===== src/rtl/ahb_arbiter_if.sv =====
// Bus bundle between the AHB masters and the arbiter in front of the AHB-to-APB bridge.
// The slave modport is the arbiter side; the master modport is the requester/bridge side.
interface ahb_arbiter_if #(
    parameter int NUM_MASTERS = 4,
    parameter int MW          = $clog2(NUM_MASTERS)
);
    logic [NUM_MASTERS-1:0]    hbusreq;
    logic [2*NUM_MASTERS-1:0]  m_htrans;
    logic [32*NUM_MASTERS-1:0] m_haddr;
    logic [NUM_MASTERS-1:0]    m_hwrite;
    logic [32*NUM_MASTERS-1:0] m_hwdata;
    logic                      hreadyout;
    logic [1:0]                hresp;

    logic [NUM_MASTERS-1:0]    hgrant;
    logic [MW-1:0]             hmaster;
    logic [1:0]                htrans;
    logic [31:0]               haddr;
    logic                      hwrite;
    logic [31:0]               hwdata;
    logic                      hreadyin;
    logic                      hready_m;
    logic [1:0]                hresp_m;

    modport slave (
        input  hbusreq, m_htrans, m_haddr, m_hwrite, m_hwdata, hreadyout, hresp,
        output hgrant, hmaster, htrans, haddr, hwrite, hwdata, hreadyin, hready_m, hresp_m
    );

    modport master (
        output hbusreq, m_htrans, m_haddr, m_hwrite, m_hwdata, hreadyout, hresp,
        input  hgrant, hmaster, htrans, haddr, hwrite, hwdata, hreadyin, hready_m, hresp_m
    );
endinterface


===== src/rtl/ahb_arbiter.sv =====
// Round-robin AHB arbiter with bounded tenure; muxes the owner's address phase and the
// data-phase owner's write data onto the single bridge slave port.
module ahb_arbiter #(
    parameter int NUM_MASTERS = 4,
    parameter int MAX_TENURE  = 4,
    parameter int MW          = $clog2(NUM_MASTERS)
) (
    input  logic         hclk,
    input  logic         hresetn,
    ahb_arbiter_if.slave bus
);
    typedef enum logic [1:0] {
        PARK     = 2'd0,
        OWN      = 2'd1,
        HANDOVER = 2'd2
    } state_e;

    localparam logic [1:0] HTRANS_IDLE = 2'b00;
    localparam logic [7:0] TENURE_MAX  = 8'(MAX_TENURE);

    state_e          state_q, state_d;
    logic [MW-1:0]   owner_q, owner_d;
    logic [MW-1:0]   last_q, last_d;
    logic [7:0]      tenure_q, tenure_d;
    logic            data_valid_q, data_valid_d;
    logic [MW-1:0]   data_owner_q, data_owner_d;
    logic [31:0]     haddr_q, haddr_d;
    logic            hwrite_q, hwrite_d;

    logic [NUM_MASTERS-1:0] owner_oh;
    logic [1:0]             own_htrans;
    logic [31:0]            own_haddr;
    logic                   own_hwrite;
    logic                   own_active;
    logic                   any_req;
    logic                   other_req;
    logic                   found;
    logic [MW-1:0]          winner;

    assign owner_oh   = NUM_MASTERS'(1) << owner_q;
    assign own_htrans = bus.m_htrans[{owner_q, 1'b0} +: 2];
    assign own_haddr  = bus.m_haddr[{owner_q, 5'd0} +: 32];
    assign own_hwrite = bus.m_hwrite[owner_q];
    assign own_active = own_htrans[1];
    assign any_req    = |bus.hbusreq;
    assign other_req  = |(bus.hbusreq & ~owner_oh);

    // First requester at or after last_owner+1, wrapping; the last owner is checked last.
    always_comb begin
        winner = last_q;
        found  = 1'b0;
        for (int i = 1; i <= NUM_MASTERS; i++) begin
            if (!found && bus.hbusreq[(int'(last_q) + i) % NUM_MASTERS]) begin
                winner = MW'((int'(last_q) + i) % NUM_MASTERS);
                found  = 1'b1;
            end
        end
    end

    // NOTE: every next-state signal takes its hold value first, so no path can infer a latch.
    always_comb begin
        state_d      = state_q;
        owner_d      = owner_q;
        last_d       = last_q;
        tenure_d     = tenure_q;
        data_valid_d = data_valid_q;
        data_owner_d = data_owner_q;
        haddr_d      = haddr_q;
        hwrite_d     = hwrite_q;

        unique case (state_q)
            PARK: begin
                if (any_req) begin
                    state_d  = OWN;
                    owner_d  = winner;
                    last_d   = winner;
                    tenure_d = '0;
                end
            end
            OWN: begin
                haddr_d  = own_haddr;
                hwrite_d = own_hwrite;
                if (bus.hreadyout) begin
                    if (own_active && tenure_q < TENURE_MAX) tenure_d = tenure_q + 8'd1;
                    // tenure_d includes this cycle's phase, so the limit lands on the last accepted one.
                    if ((own_htrans == HTRANS_IDLE && !bus.hbusreq[owner_q]) ||
                        (tenure_d >= TENURE_MAX && other_req)) begin
                        state_d = HANDOVER;
                    end
                end
            end
            HANDOVER: begin
                if (bus.hreadyout) begin
                    if (any_req) begin
                        state_d  = OWN;
                        owner_d  = winner;
                        last_d   = winner;
                        tenure_d = '0;
                    end else begin
                        state_d = PARK;
                    end
                end
            end
            default: state_d = PARK;
        endcase

        if (bus.hreadyout) begin
            data_valid_d = (state_q == OWN) && own_active;
            data_owner_d = owner_q;
        end
    end

    // NOTE: state registers use non-blocking assignments so all flops update from pre-edge values.
    always_ff @(posedge hclk) begin
        if (!hresetn) begin
            state_q      <= PARK;
            owner_q      <= '0;
            last_q       <= MW'(NUM_MASTERS - 1);
            tenure_q     <= '0;
            data_valid_q <= 1'b0;
            data_owner_q <= '0;
            haddr_q      <= '0;
            hwrite_q     <= 1'b0;
        end else begin
            state_q      <= state_d;
            owner_q      <= owner_d;
            last_q       <= last_d;
            tenure_q     <= tenure_d;
            data_valid_q <= data_valid_d;
            data_owner_q <= data_owner_d;
            haddr_q      <= haddr_d;
            hwrite_q     <= hwrite_d;
        end
    end

    always_comb begin
        bus.hgrant = '0;
        bus.htrans = HTRANS_IDLE;
        bus.haddr  = '0;
        bus.hwrite = 1'b0;
        case (state_q)
            OWN: begin
                bus.hgrant = owner_oh;
                bus.htrans = own_htrans;
                bus.haddr  = own_haddr;
                bus.hwrite = own_hwrite;
            end
            HANDOVER: begin
                bus.haddr  = haddr_q;
                bus.hwrite = hwrite_q;
            end
            default: ;
        endcase
    end

    assign bus.hmaster  = owner_q;
    assign bus.hwdata   = data_valid_q ? bus.m_hwdata[{data_owner_q, 5'd0} +: 32] : '0;
    assign bus.hreadyin = bus.hreadyout;
    assign bus.hready_m = bus.hreadyout;
    assign bus.hresp_m  = bus.hresp;
endmodule


===== src/flat_wrapper.sv =====
// flat-port wrapper written by rule: the top's interface ports become plain ports
module ahb_arbiter_flat 
#(
    parameter int NUM_MASTERS = 4,
    parameter int MAX_TENURE  = 4,
    parameter int MW          = $clog2(NUM_MASTERS)
)
  (hclk, hresetn, bus_hbusreq, bus_m_htrans, bus_m_haddr, bus_m_hwrite, bus_m_hwdata, bus_hreadyout, bus_hresp, bus_hgrant, bus_hmaster, bus_htrans, bus_haddr, bus_hwrite, bus_hwdata, bus_hreadyin, bus_hready_m, bus_hresp_m);
  ahb_arbiter_if #(.NUM_MASTERS(NUM_MASTERS), .MW(MW)) bus_i ();
  input  logic hclk;
  input  logic hresetn;
  input wire logic [$bits(bus_i.hbusreq)-1:0] bus_hbusreq;
  input wire logic [$bits(bus_i.m_htrans)-1:0] bus_m_htrans;
  input wire logic [$bits(bus_i.m_haddr)-1:0] bus_m_haddr;
  input wire logic [$bits(bus_i.m_hwrite)-1:0] bus_m_hwrite;
  input wire logic [$bits(bus_i.m_hwdata)-1:0] bus_m_hwdata;
  input wire logic [$bits(bus_i.hreadyout)-1:0] bus_hreadyout;
  input wire logic [$bits(bus_i.hresp)-1:0] bus_hresp;
  output wire logic [$bits(bus_i.hgrant)-1:0] bus_hgrant;
  output wire logic [$bits(bus_i.hmaster)-1:0] bus_hmaster;
  output wire logic [$bits(bus_i.htrans)-1:0] bus_htrans;
  output wire logic [$bits(bus_i.haddr)-1:0] bus_haddr;
  output wire logic [$bits(bus_i.hwrite)-1:0] bus_hwrite;
  output wire logic [$bits(bus_i.hwdata)-1:0] bus_hwdata;
  output wire logic [$bits(bus_i.hreadyin)-1:0] bus_hreadyin;
  output wire logic [$bits(bus_i.hready_m)-1:0] bus_hready_m;
  output wire logic [$bits(bus_i.hresp_m)-1:0] bus_hresp_m;
  assign bus_i.hbusreq = bus_hbusreq;
  assign bus_i.m_htrans = bus_m_htrans;
  assign bus_i.m_haddr = bus_m_haddr;
  assign bus_i.m_hwrite = bus_m_hwrite;
  assign bus_i.m_hwdata = bus_m_hwdata;
  assign bus_i.hreadyout = bus_hreadyout;
  assign bus_i.hresp = bus_hresp;
  assign bus_hgrant = bus_i.hgrant;
  assign bus_hmaster = bus_i.hmaster;
  assign bus_htrans = bus_i.htrans;
  assign bus_haddr = bus_i.haddr;
  assign bus_hwrite = bus_i.hwrite;
  assign bus_hwdata = bus_i.hwdata;
  assign bus_hreadyin = bus_i.hreadyin;
  assign bus_hready_m = bus_i.hready_m;
  assign bus_hresp_m = bus_i.hresp_m;
  ahb_arbiter #(.NUM_MASTERS(NUM_MASTERS), .MAX_TENURE(MAX_TENURE), .MW(MW)) u_core (.hclk(hclk), .hresetn(hresetn), .bus(bus_i));
endmodule

===== config.mk =====
export PLATFORM = asap7
export DESIGN_NAME = ahb_arbiter_flat
export DESIGN_NICKNAME = d
export VERILOG_FILES = /design/src/rtl/ahb_arbiter_if.sv /design/src/rtl/ahb_arbiter.sv /design/src/flat_wrapper.sv
export SDC_FILE = /design/constraint.sdc
export NUM_CORES = 1
export LEC_CHECK = 0
export ABC_AREA = 1
export BUFFER_PORTS_ARGS = -buffer_cell BUFx2_ASAP7_75t_R
export CAP_MARGIN = 20
export CORE_ASPECT_RATIO = 0.8
export CORE_MARGIN = 0.5
export CORE_UTILIZATION = 49
export CORNER = TC
export CTS_CLUSTER_SIZE = 12
export DETAILED_ROUTE_END_ITERATION = 10
export PLACE_DENSITY = 0.88
export SYNTH_ARGS = -nofsm -noshare
export SYNTH_HDL_FRONTEND = slang
export SYNTH_SLANG_ARGS = --single-unit

===== constraint.sdc =====
# times in ps, capacitances in fF
create_clock -name hclk -period 532 [get_ports hclk]
set_input_delay 53.2 -clock hclk [delete_from_list [all_inputs] [get_ports hclk]]
set_output_delay 53.2 -clock hclk [all_outputs]
set_load 2 [all_outputs]

==> metrics.yaml, run 1 <==
gr-total-overflow: 0
fmax_mhz: 2143
critPathRequiredTime_ps: 479
die_h_microns: 11.86
syn_nets: 917
period_share_pct: 87.71
synth_cells: 640
dieArea_sq_um: 172.8
syn2layout_area_growth_pct: 33.83
wl_m3_microns: 846
rsz0062_at_grt: "no"
slew_headroom_pct: 24.47
postSynthAreaPerCell_sq_um: 0.1129
ys_seq_area_share_pct: 20.19
cp-start-kind: "flip-flop"
die_width_microns: 14.57
htreeDepth: 2
final_nets: 1222
synth_top_cell_area_share_pct: 32.64
clockBufferDepth: 2
antenna_left: 0
dr.pass1.iters: 3
status: "complete, no violations"
clock_latency_ps: 60
path_clk_slew_ps: 28
cts_resized: 0
tightest_slew_ps: 241.7
power.density_mw_per_mm2: 4793
place_inst: 1018
async_flop_share_pct: 0
avgRoutedWirePerCell_microns: 2.002
yosysMostFrequentCell: "OA21x2"
path_max_fanout: 35
ys.flop_type: "DFFHQNx1"
grt_pass1_vias: 6788
cts_sinks: 50
end_kind: "primary output"
skew_ps: 3.762
finalSetupViolCount: 0
cts-root-buf: "BUFx4"
yosysTopAreaCell: "OA21x2"
criticalPathCategory: "flip-flop to primary output"
vdd_drop_max_mv: 1.874
synth_common_cells: "OA21x2 (231), AO22x1 (70), INVx1 (56)"
setup_tns_ps: 0
hpwl_microns: 1608
synth.area.top_cells: "OA21x2 (33%), DFFHQNx1 (20%), AO22x1 (13%)"
start_util_pct: 49.54
drc: 0
numCtsBuffers: 5
drive_gt1_share_pct: 72.09
syn_area_sq_um: 72.23
ctsHoldBuffers: 0
coreArea_sq_um: 145.8
p_leak_nw: 94.06
finalCriticalPeriod_ps: 466.6
fin_cells: 1026
placementRows: 40
crit_arrival_ps: 413
grt_first_pass_wirelength_microns: 3117
gr-usage-all-layers_pct: 13.86
grt_max_degree: 66
gp_congestion: 0.5939
routed-via-count: 7305
m4_length_microns: 278
cts_tree: "done"
max_cap_viol_count: 0
m2_length_microns: 740
cts_setup_buffers: 0
boundaryPins: 354
viasPerCell: 7.120
hold_viol_final: 0
yosys.cell_types.count: 29
drv_slew: 0
diodes: 0
yosysWarnings: 1
drt_iter0_markers: 133
hold_path_class: "primary input to flip-flop"
wl_microns: 2054
portBuffers: 349
ys_ff_latch: 50
## state kept, by name, summed over array words and instances, names as in the netlist
name	cells
u_core.data_valid_q	1
u_core.state_q	2
u_core.hwrite_q	1
u_core.bus.hmaster	2
u_core.tenure_q	8
u_core.data_owner_q	2
u_core.haddr_q	32
u_core.last_q	2
## worst max-delay path, stage by stage (launching register included)
cell	delay (ps)
DFFHQNx1	126
NOR2x2	88
AO22x1	53
OA21x2	26
AO21x2	25
BUFx2	23
## routing by layer
metal  vias to the layer above  share of wire (%)  track usage (%)
M1                        2860                  -                -
M2                        3545                 36            34.33
M3                         625                 41            23.80
M4                         267                 14            4.108
M5                           4                9.1            6.241
M6                           4              0.097           0.1488
M7                           -                  0                0
## cell families after synthesis
kind of cell,count (synthesis),synth area share [%]
DFF,50,20.19
and+or+nand+nor,104,13.42
buffers and inverters,118,11.08
AOI/OAI and AO/OA,368,55.31
## final timing paths
| check | startpoint | end | slack (ps) | cells after the start |
|---|---|---|---|---|
| max | u_core.bus.hmaster[1]$_SDFFE_PN0P_ | bus_haddr[14] | 65 | 5 |
| min | bus_hreadyout | u_core.data_owner_q[0]$_SDFFE_PN0P_ | 39 | 3 |
| max reg2reg | u_core.bus.hmaster[1]$_SDFFE_PN0P_ | u_core.state_q[1]$_SDFFE_PN0P_ | 195 | 6 |
| min reg2reg | u_core.tenure_q[5]$_SDFFE_PN0P_ | u_core.tenure_q[5]$_SDFFE_PN0P_ | 52 | 1 |
## layout by cell type, fill, tap and decap left out, types with 2 or more instances in the layout
cell and count:
NOR2x1 19, OR3x1 2, NAND2x1 27, NAND2x2 2, INVx2 3, BUFx4 5, INVx1 55, INVx11 2
BUFx2 350, AO22x1 70, INVx3 2, OAI21x1 8, AND3x1 2, OAI22x1 2, AOI21x1 18, AO21x1 9
NOR2x2 3, BUFx3 6, DFFHQNx1 49, OA21x2 231, AND2x2 44, AO21x2 29
## stage by stage
step / worst slack [ps] / hold WS [ps] / util [%] / instance area [sq um] / power [mW]
5_1_grt: 52.20 / 38.91 / 66.30 / 96.67 / 0.4788
6_report: 65.38 / 39.45 / 66.30 / 96.67 / 0.4634
3_5_place_dp: 140.6 / 52.70 / 65.55 / 95.57 / 0.3904
4_1_cts: 71.72 / 39.55 / 66.30 / 96.67 / 0.4634
2_1_floorplan: 262.2 / 51.05 / - / 72.23 / 0.3318
3_3_place_gp: 143.0 / 52.65 / 65.55 / 95.57 / 0.3888
## area by class of cell
class                      instances  area [sq um]
multi-input combinational        472         49.64
fill                             835         49.13
timing repair buffer             355         25.97
sequential                        50         14.59
inverter                          61         3.033
tap                               80         2.333
clock buffer                       7         1.021
clock inverter                     1       0.07290
## power breakdown
part | internal (mW) | switching (mW)
sequential | 0.130 | 0.00849
combinational | 0.137 | 0.112
clock | 0.0384 | 0.0382
total | 0.305 | 0.158
No activity file was read; power rests on OpenSTA's default activity.
==> run 2, diff against run 1 <==
--- a/config.mk
+++ b/config.mk
@@ -9,7 +9,7 @@
 export BUFFER_PORTS_ARGS = -buffer_cell BUFx2_ASAP7_75t_R
 export CAP_MARGIN = 20
 export CORE_ASPECT_RATIO = 0.8
-export CORE_MARGIN = 0.5
+export CORE_MARGIN = 1
 export CORE_UTILIZATION = 49
 export CORNER = TC
 export CTS_CLUSTER_SIZE = 12
==> run 2 against run 1 <==
Final area down 0.47%. Sequential share of layout area up 0.071 points. Combinational power about the same. Global-route usage down 0.73 points. Via count up 0.90%. Maximum frequency down 2.1%. Critical path type unchanged. Largest cell class unchanged. Largest power group unchanged.
==> metrics.yaml, run 2 (same netlist as run 1, synthesis figures left out) <==
criticalPathCategory: "flip-flop to primary output"
max_cap_viol_count: 0
top_register: "u_core.haddr_q"
avgRoutedWirePerCell_microns: 2.229
fmax_mhz: 2098
clkPwrFrac_pct: 13.0
drt_iter0_markers: 194
tightest_slew_ps: 240.6
hold_path_class: "primary input to flip-flop"
final_nets: 1222
num-fill-cells: 810
power.density_mw_per_mm2: 4625
path_max_fanout: 35
rsz0062_at_grt: "no"
cts_resized: 0
crit_arrival_ps: 423
drc: 0
clock_latency_ps: 59
place_inst: 1016
path_clk_slew_ps: 28
clockBufferDepth: 2
die_h_microns: 12.86
fin_cells: 1023
antenna_left: 0
grt_first_pass_wirelength_microns: 3402
end_kind: "primary output"
hpwl_microns: 1798
placementRows: 39
power_frac_comb_pct: 55.8
crit_chain: "NOR2x2 > AO22x1 > OA21x2 > AO21x2 > BUFx2"
gp_congestion: 0.6220
coreArea_sq_um: 142.2
largestRegisters: "u_core.haddr_q: 32 flops, u_core.tenure_q: 8 flops"
gr-total-overflow: 0
ctsHoldBuffers: 0
drv_slew: 0
dr.pass1.iters: 3
dieArea_sq_um: 200.3
numCtsBuffers: 5
period_share_pct: 89.58
syn2layout_area_growth_pct: 33.21
cts-root-buf: "BUFx4"
layout.cells.most_common: "BUFx2"
p_int_mw: 0.2883
cp-start-kind: "flip-flop"
finalSetupViolCount: 0
mostFrequentLayoutCells: "BUFx2 (349), OA21x2 (231), AO22x1 (70), INVx1 (55), DFFHQNx1 (49)"
wl_microns: 2280
largest_reg_flops: 32
p_switching_mw: 0.1566
diodes: 0
start_util_pct: 50.81
max_stage_delay_ps: 127
grt_max_degree: 66
slew_headroom_pct: 24.82
gr-usage-all-layers_pct: 13.13
status: "complete, no violations"
cts_setup_buffers: 0
cts_tree: "done"
drive_gt1_share_pct: 72.06
vdd_drop_max_mv: 2.062
cts_sinks: 50
skew_ps: 3.976
grt_pass1_vias: 6794
setup_tns_ps: 0
critPathRequiredTime_ps: 479
cp_slowest_cell: "DFFHQNx1"
seqPwrFrac_pct: 31.2
finalCriticalPeriod_ps: 476.6
htreeDepth: 2
hold_viol_final: 0
p_leak_nw: 93.42
portBuffers: 349
routed-via-count: 7371
swShare_pct: 35.19
viasPerCell: 7.205
boundaryPins: 354
die_width_microns: 15.57
==> run 2: cell types whose count changed in the layout (fill, tap and decap cells not counted) <==
cell    before  now
BUFx4f       0    1
BUFx2      350  349
BUFx24       1    0
==> run 2: final timing paths <==
check | to | from | slack (ps) | depth (start not counted)
setup / recovery | bus_haddr[21] | u_core.bus.hmaster[1]$_SDFFE_PN0P_ | 55 | 5
hold / removal | u_core.data_owner_q[0]$_SDFFE_PN0P_ | bus_hreadyout | 41 | 3
setup reg to reg | u_core.state_q[1]$_SDFFE_PN0P_ | u_core.bus.hmaster[1]$_SDFFE_PN0P_ | 189 | 6
hold reg to reg | u_core.tenure_q[7]$_SDFFE_PN0P_ | u_core.tenure_q[7]$_SDFFE_PN0P_ | 53 | 1
==> run 2: power by group through the flow <==
| stage | Combinational [mW] | Sequential [mW] | Clock [mW] |
|---|---|---|---|
| after global placement | 0.245 | 0.144 | 0 |
| final | 0.248 | 0.139 | 0.0578 |
| after floorplan | 0.192 | 0.140 | 0 |
| after detailed placement | 0.247 | 0.144 | 0 |
| after global routing | 0.259 | 0.140 | 0.0614 |
| after CTS | 0.248 | 0.139 | 0.0589 |
==> run 2: cell type report <==
| cell class | count | area, sq um | area share, % |
|---|---|---|---|
| Sequential cell | 50 | 14.59 | 15.17 |
| Timing Repair Buffer | 355 | 25.97 | 26.99 |
| Tap cell | 78 | 2.274 | 2.364 |
| Clock buffer | 6 | 0.6269 | 0.6516 |
| Multi-Input combinational cell | 472 | 49.64 | 51.60 |
| Inverter | 61 | 3.033 | 3.152 |
| Clock inverter | 1 | 0.07290 | 0.07577 |
==> run 2: per-layer routing <==
layer | wire length, microns | part of all wire (%) | track usage (%)
M7 | 0 | 0 | 0
M6 | 0 | 0 | 0.03079
M5 | 262 | 11 | 8.060
M4 | 297 | 13 | 4.654
M3 | 933 | 41 | 22.39
M2 | 786 | 34 | 30.07
==> run 2: critical path, delay by kind of cell (launching register included) <==
family	cells	cell delay, ps
flip-flops	1	127
AND/OR/NAND/NOR	1	88
AO/OA/AOI/OAI	3	107
buffers and inverters	1	22
==> run 2: stage by stage <==
stage / setup slack (ps) / hold WS [ps] / cell area, sq um / total power, mW / utilization [%]
detailed placement: 133.9 / 53.04 / 95.51 / 0.3912 / 67.19
CTS: 64.75 / 41.16 / 96.21 / 0.4457 / 67.68
global placement: 134.8 / 52.58 / 95.51 / 0.3890 / 67.19
global route: 46.63 / 41.26 / 96.21 / 0.4601 / 67.68
floorplan: 262.2 / 51.05 / 72.23 / 0.3318 / -
finish: 55.41 / 40.65 / 96.21 / 0.4450 / 67.68
==> run 3, diff against run 2 <==
--- a/config.mk
+++ b/config.mk
@@ -5,16 +5,15 @@
 export SDC_FILE = /design/constraint.sdc
 export NUM_CORES = 1
 export LEC_CHECK = 0
-export ABC_AREA = 1
 export BUFFER_PORTS_ARGS = -buffer_cell BUFx2_ASAP7_75t_R
 export CAP_MARGIN = 20
 export CORE_ASPECT_RATIO = 0.8
 export CORE_MARGIN = 1
-export CORE_UTILIZATION = 49
+export CORE_UTILIZATION = 51
 export CORNER = TC
 export CTS_CLUSTER_SIZE = 12
 export DETAILED_ROUTE_END_ITERATION = 10
-export PLACE_DENSITY = 0.88
+export PLACE_DENSITY = 0.89
 export SYNTH_ARGS = -nofsm -noshare
 export SYNTH_HDL_FRONTEND = slang
 export SYNTH_SLANG_ARGS = --single-unit
==> run 3 against run 2 <==
Core utilization decreased by 0.20 points. Global-route usage fell by 0.18 points. Worst setup slack improved by 48 ps. Die area up 6.6%. Clock power up 16%. Sequential power grew 5%. Non-clock buffer count increased by 3. Total power grew 19%. Routed wire length is 4.0% higher. Sequential cell count stayed put. Largest power group unchanged.
==> metrics.yaml, run 3 <==
coreArea_sq_um: 155.4
r2r-end: "u_core.tenure_q[1]$_SDFFE_PN0P_"
tightest_slew_ps: 234.0
synth_cells: 817
boundaryPins: 354
hold_path_class: "primary input to flip-flop"
dp_slack_ps: 177.9
synth.area.top_cells: "OA211x2 (24%), DFFHQNx1 (18%), NAND2x1 (12%)"
fin_cells: 1190
postSynthAreaPerCell_sq_um: 0.09915
reg2reg_from: "u_core.bus.hmaster[1]$_SDFFE_PN0P_"
power_frac_comb_pct: 59.9
power.density_mw_per_mm2: 5049
rsz0062_at_grt: "no"
routed-via-count: 8312
grt_first_pass_wirelength_microns: 3657
dr.pass1.iters: 4
cp-startpoint: "u_core.data_owner_q[1]$_SDFFE_PN0P_"
status: "complete, no violations"
syn_nets: 1094
slew_headroom_pct: 26.86
drc: 0
gr-total-overflow: 0
cp_slowest_cell: "DFFHQNx2"
max_stage_delay_ps: 110
largestRegisters: "u_core.haddr_q: 32 flops, u_core.tenure_q: 8 flops"
yosysMostFrequentCell: "INVx1"
cts_tree: "done"
wl_microns: 2371
layout.cells.most_common: "BUFx2"
avgRoutedWirePerCell_microns: 1.992
grt_pass1_vias: 7530
die_width_microns: 16.09
crit_chain: "BUFx6f > NAND2x1 > OA211x2 > INVx1 > OA211x2 > BUFx2"
vdd_drop_max_mv: 1.830
cts_setup_buffers: 0
criticalPathCategory: "flip-flop to primary output"
gp_congestion: 0.5900
viasPerCell: 6.985
r2r_setup_slack_ps: 205
synth_top_cell_area_share_pct: 24.48
yosys.cell_types.count: 32
numCtsBuffers: 5
clkPwrFrac_pct: 12.6
seqPwrFrac_pct: 27.5
cts-root-buf: "BUFx4"
antenna_left: 0
p_leak_nw: 86.04
end_kind: "primary output"
period_share_pct: 80.58
clock_latency_ps: 60
place_inst: 1182
clockBufferDepth: 2
cts_resized: 0
mostFrequentLayoutCells: "BUFx2 (349), INVx1 (177), OA211x2 (170), NAND2x1 (112), AO21x1 (66)"
drv_slew: 0
crit_arrival_ps: 376
setup_tns_ps: 0
fmax_mhz: 2333
finalSetupViolCount: 0
path_clk_slew_ps: 28
syn2layout_area_growth_pct: 29.48
final_area_sq_um: 104.9
crit_end: "bus_hwdata[31]"
swShare_pct: 38.34
dieArea_sq_um: 213.5
async_flop_share_pct: 0
r2r_cells: 5
whs_ps: 35.90
cp-start-kind: "flip-flop"
htreeDepth: 2
yosysTopAreaCell: "OA211x2"
p_int_mw: 0.3265
max_cap_viol_count: 0
largest_reg_flops: 32
ys.flop_type: "DFFHQNx1"
drt_iter0_markers: 257
diodes: 0
ys_seq_area_share_pct: 18.00
hpwl_microns: 1885
drive_gt1_share_pct: 53.70
final_nets: 1384
synth_common_cells: "INVx1 (177), OA211x2 (170), NAND2x1 (112)"
critPathRequiredTime_ps: 479
die_h_microns: 13.27
hold_viol_final: 0
p_switching_mw: 0.2031
path_max_fanout: 71
portBuffers: 349
ys_ff_latch: 50
finalCriticalPeriod_ps: 428.7
cts_sinks: 50
start_util_pct: 52.12
top_register: "u_core.haddr_q"
placed_area_sq_um: 104.0
cp_common_cell: "OA211x2"
finalWorstSetupSlack_ps: 103.3
yosysWarnings: 1
gr-usage-all-layers_pct: 12.95
syn_area_sq_um: 81.01
grt_max_degree: 72
skew_ps: 4.822
placementRows: 41
ctsHoldBuffers: 0
[run 3: cell count changes after synthesis, sizes merged, moves of 28 or more]
cell   previous run  this run
OA21            231        10
OA211             1       170
INV              61       180
NAND2            29       113
AO22             70        29
AO21             38        66
[run 3: logic make-up after synthesis]
logic type | Yosys count | share of synthesized area [%]
AND/OR/NAND/NOR | 216 | 23.70
flip-flops | 50 | 18.00
AO/OA/AOI/OAI | 295 | 41.09
XOR/XNOR | 1 | 0.1980
buffers and inverters | 255 | 17.01
[run 3: through the flow]
| stage | utilization (%) | power, mW |
|---|---|---|
| 2_1_floorplan | - | 0.3960 |
| 3_3_place_gp | 66.90 | 0.4628 |
| 3_5_place_dp | 66.90 | 0.4662 |
| 4_1_cts | 67.49 | 0.5289 |
| 5_1_grt | 67.49 | 0.5486 |
| 6_report | 67.49 | 0.5296 |
[run 3: worst min path at each step]
stage | startpoint | endpoint | slack (ps) | cells after the start
final | bus_hreadyout | u_core.data_owner_q[1]$_SDFFE_PN0P_ | 36 | 2
after global routing | bus_hreadyout | u_core.data_owner_q[1]$_SDFFE_PN0P_ | 33 | 2
after CTS | bus_hreadyout | u_core.data_owner_q[1]$_SDFFE_PN0P_ | 33 | 2
after detailed placement | u_core.tenure_q[3]$_SDFFE_PN0P_ | u_core.tenure_q[3]$_SDFFE_PN0P_ | 54 | 1
after global placement | u_core.tenure_q[3]$_SDFFE_PN0P_ | u_core.tenure_q[3]$_SDFFE_PN0P_ | 54 | 1
after floorplan | u_core.tenure_q[3]$_SDFFE_PN0P_ | u_core.tenure_q[3]$_SDFFE_PN0P_ | 52 | 1
[run 3: worst max-delay path, delay by kind of cell (launching register included)]
family	cells	cell delay [ps]
AOI/OAI and AO/OA	2	67
buffers and inverters	3	92
DFF	1	110
and+or+nand+nor	1	29
[run 3: area by class of cell]
class | count | area [sq um]
Multi-Input combinational cell | 512 | 52.65
Fill cell | 887 | 50.53
Timing Repair Buffer | 358 | 26.40
Sequential cell | 50 | 14.62
Inverter | 180 | 7.917
Tap cell | 82 | 2.391
Clock buffer | 6 | 0.7144
Clock inverter | 2 | 0.1895
[run 3: power by group through the flow]
stage,sequential (mW),combinational [mW],clock (mW)
floorplan,0.146,0.250,0
global placement,0.150,0.312,0
detailed placement,0.151,0.316,0
CTS,0.146,0.316,0.0669
global route,0.147,0.331,0.0708
finish,0.146,0.317,0.0668
[run 3: layer usage]
metal	GRT usage [%]	vias up	wire length, microns
M7	0	-	0
M6	0	0	0
M5	5.749	0	182
M4	6.965	198	421
M3	23.34	730	1003
M2	27.93	4067	763
M1	-	3317	-
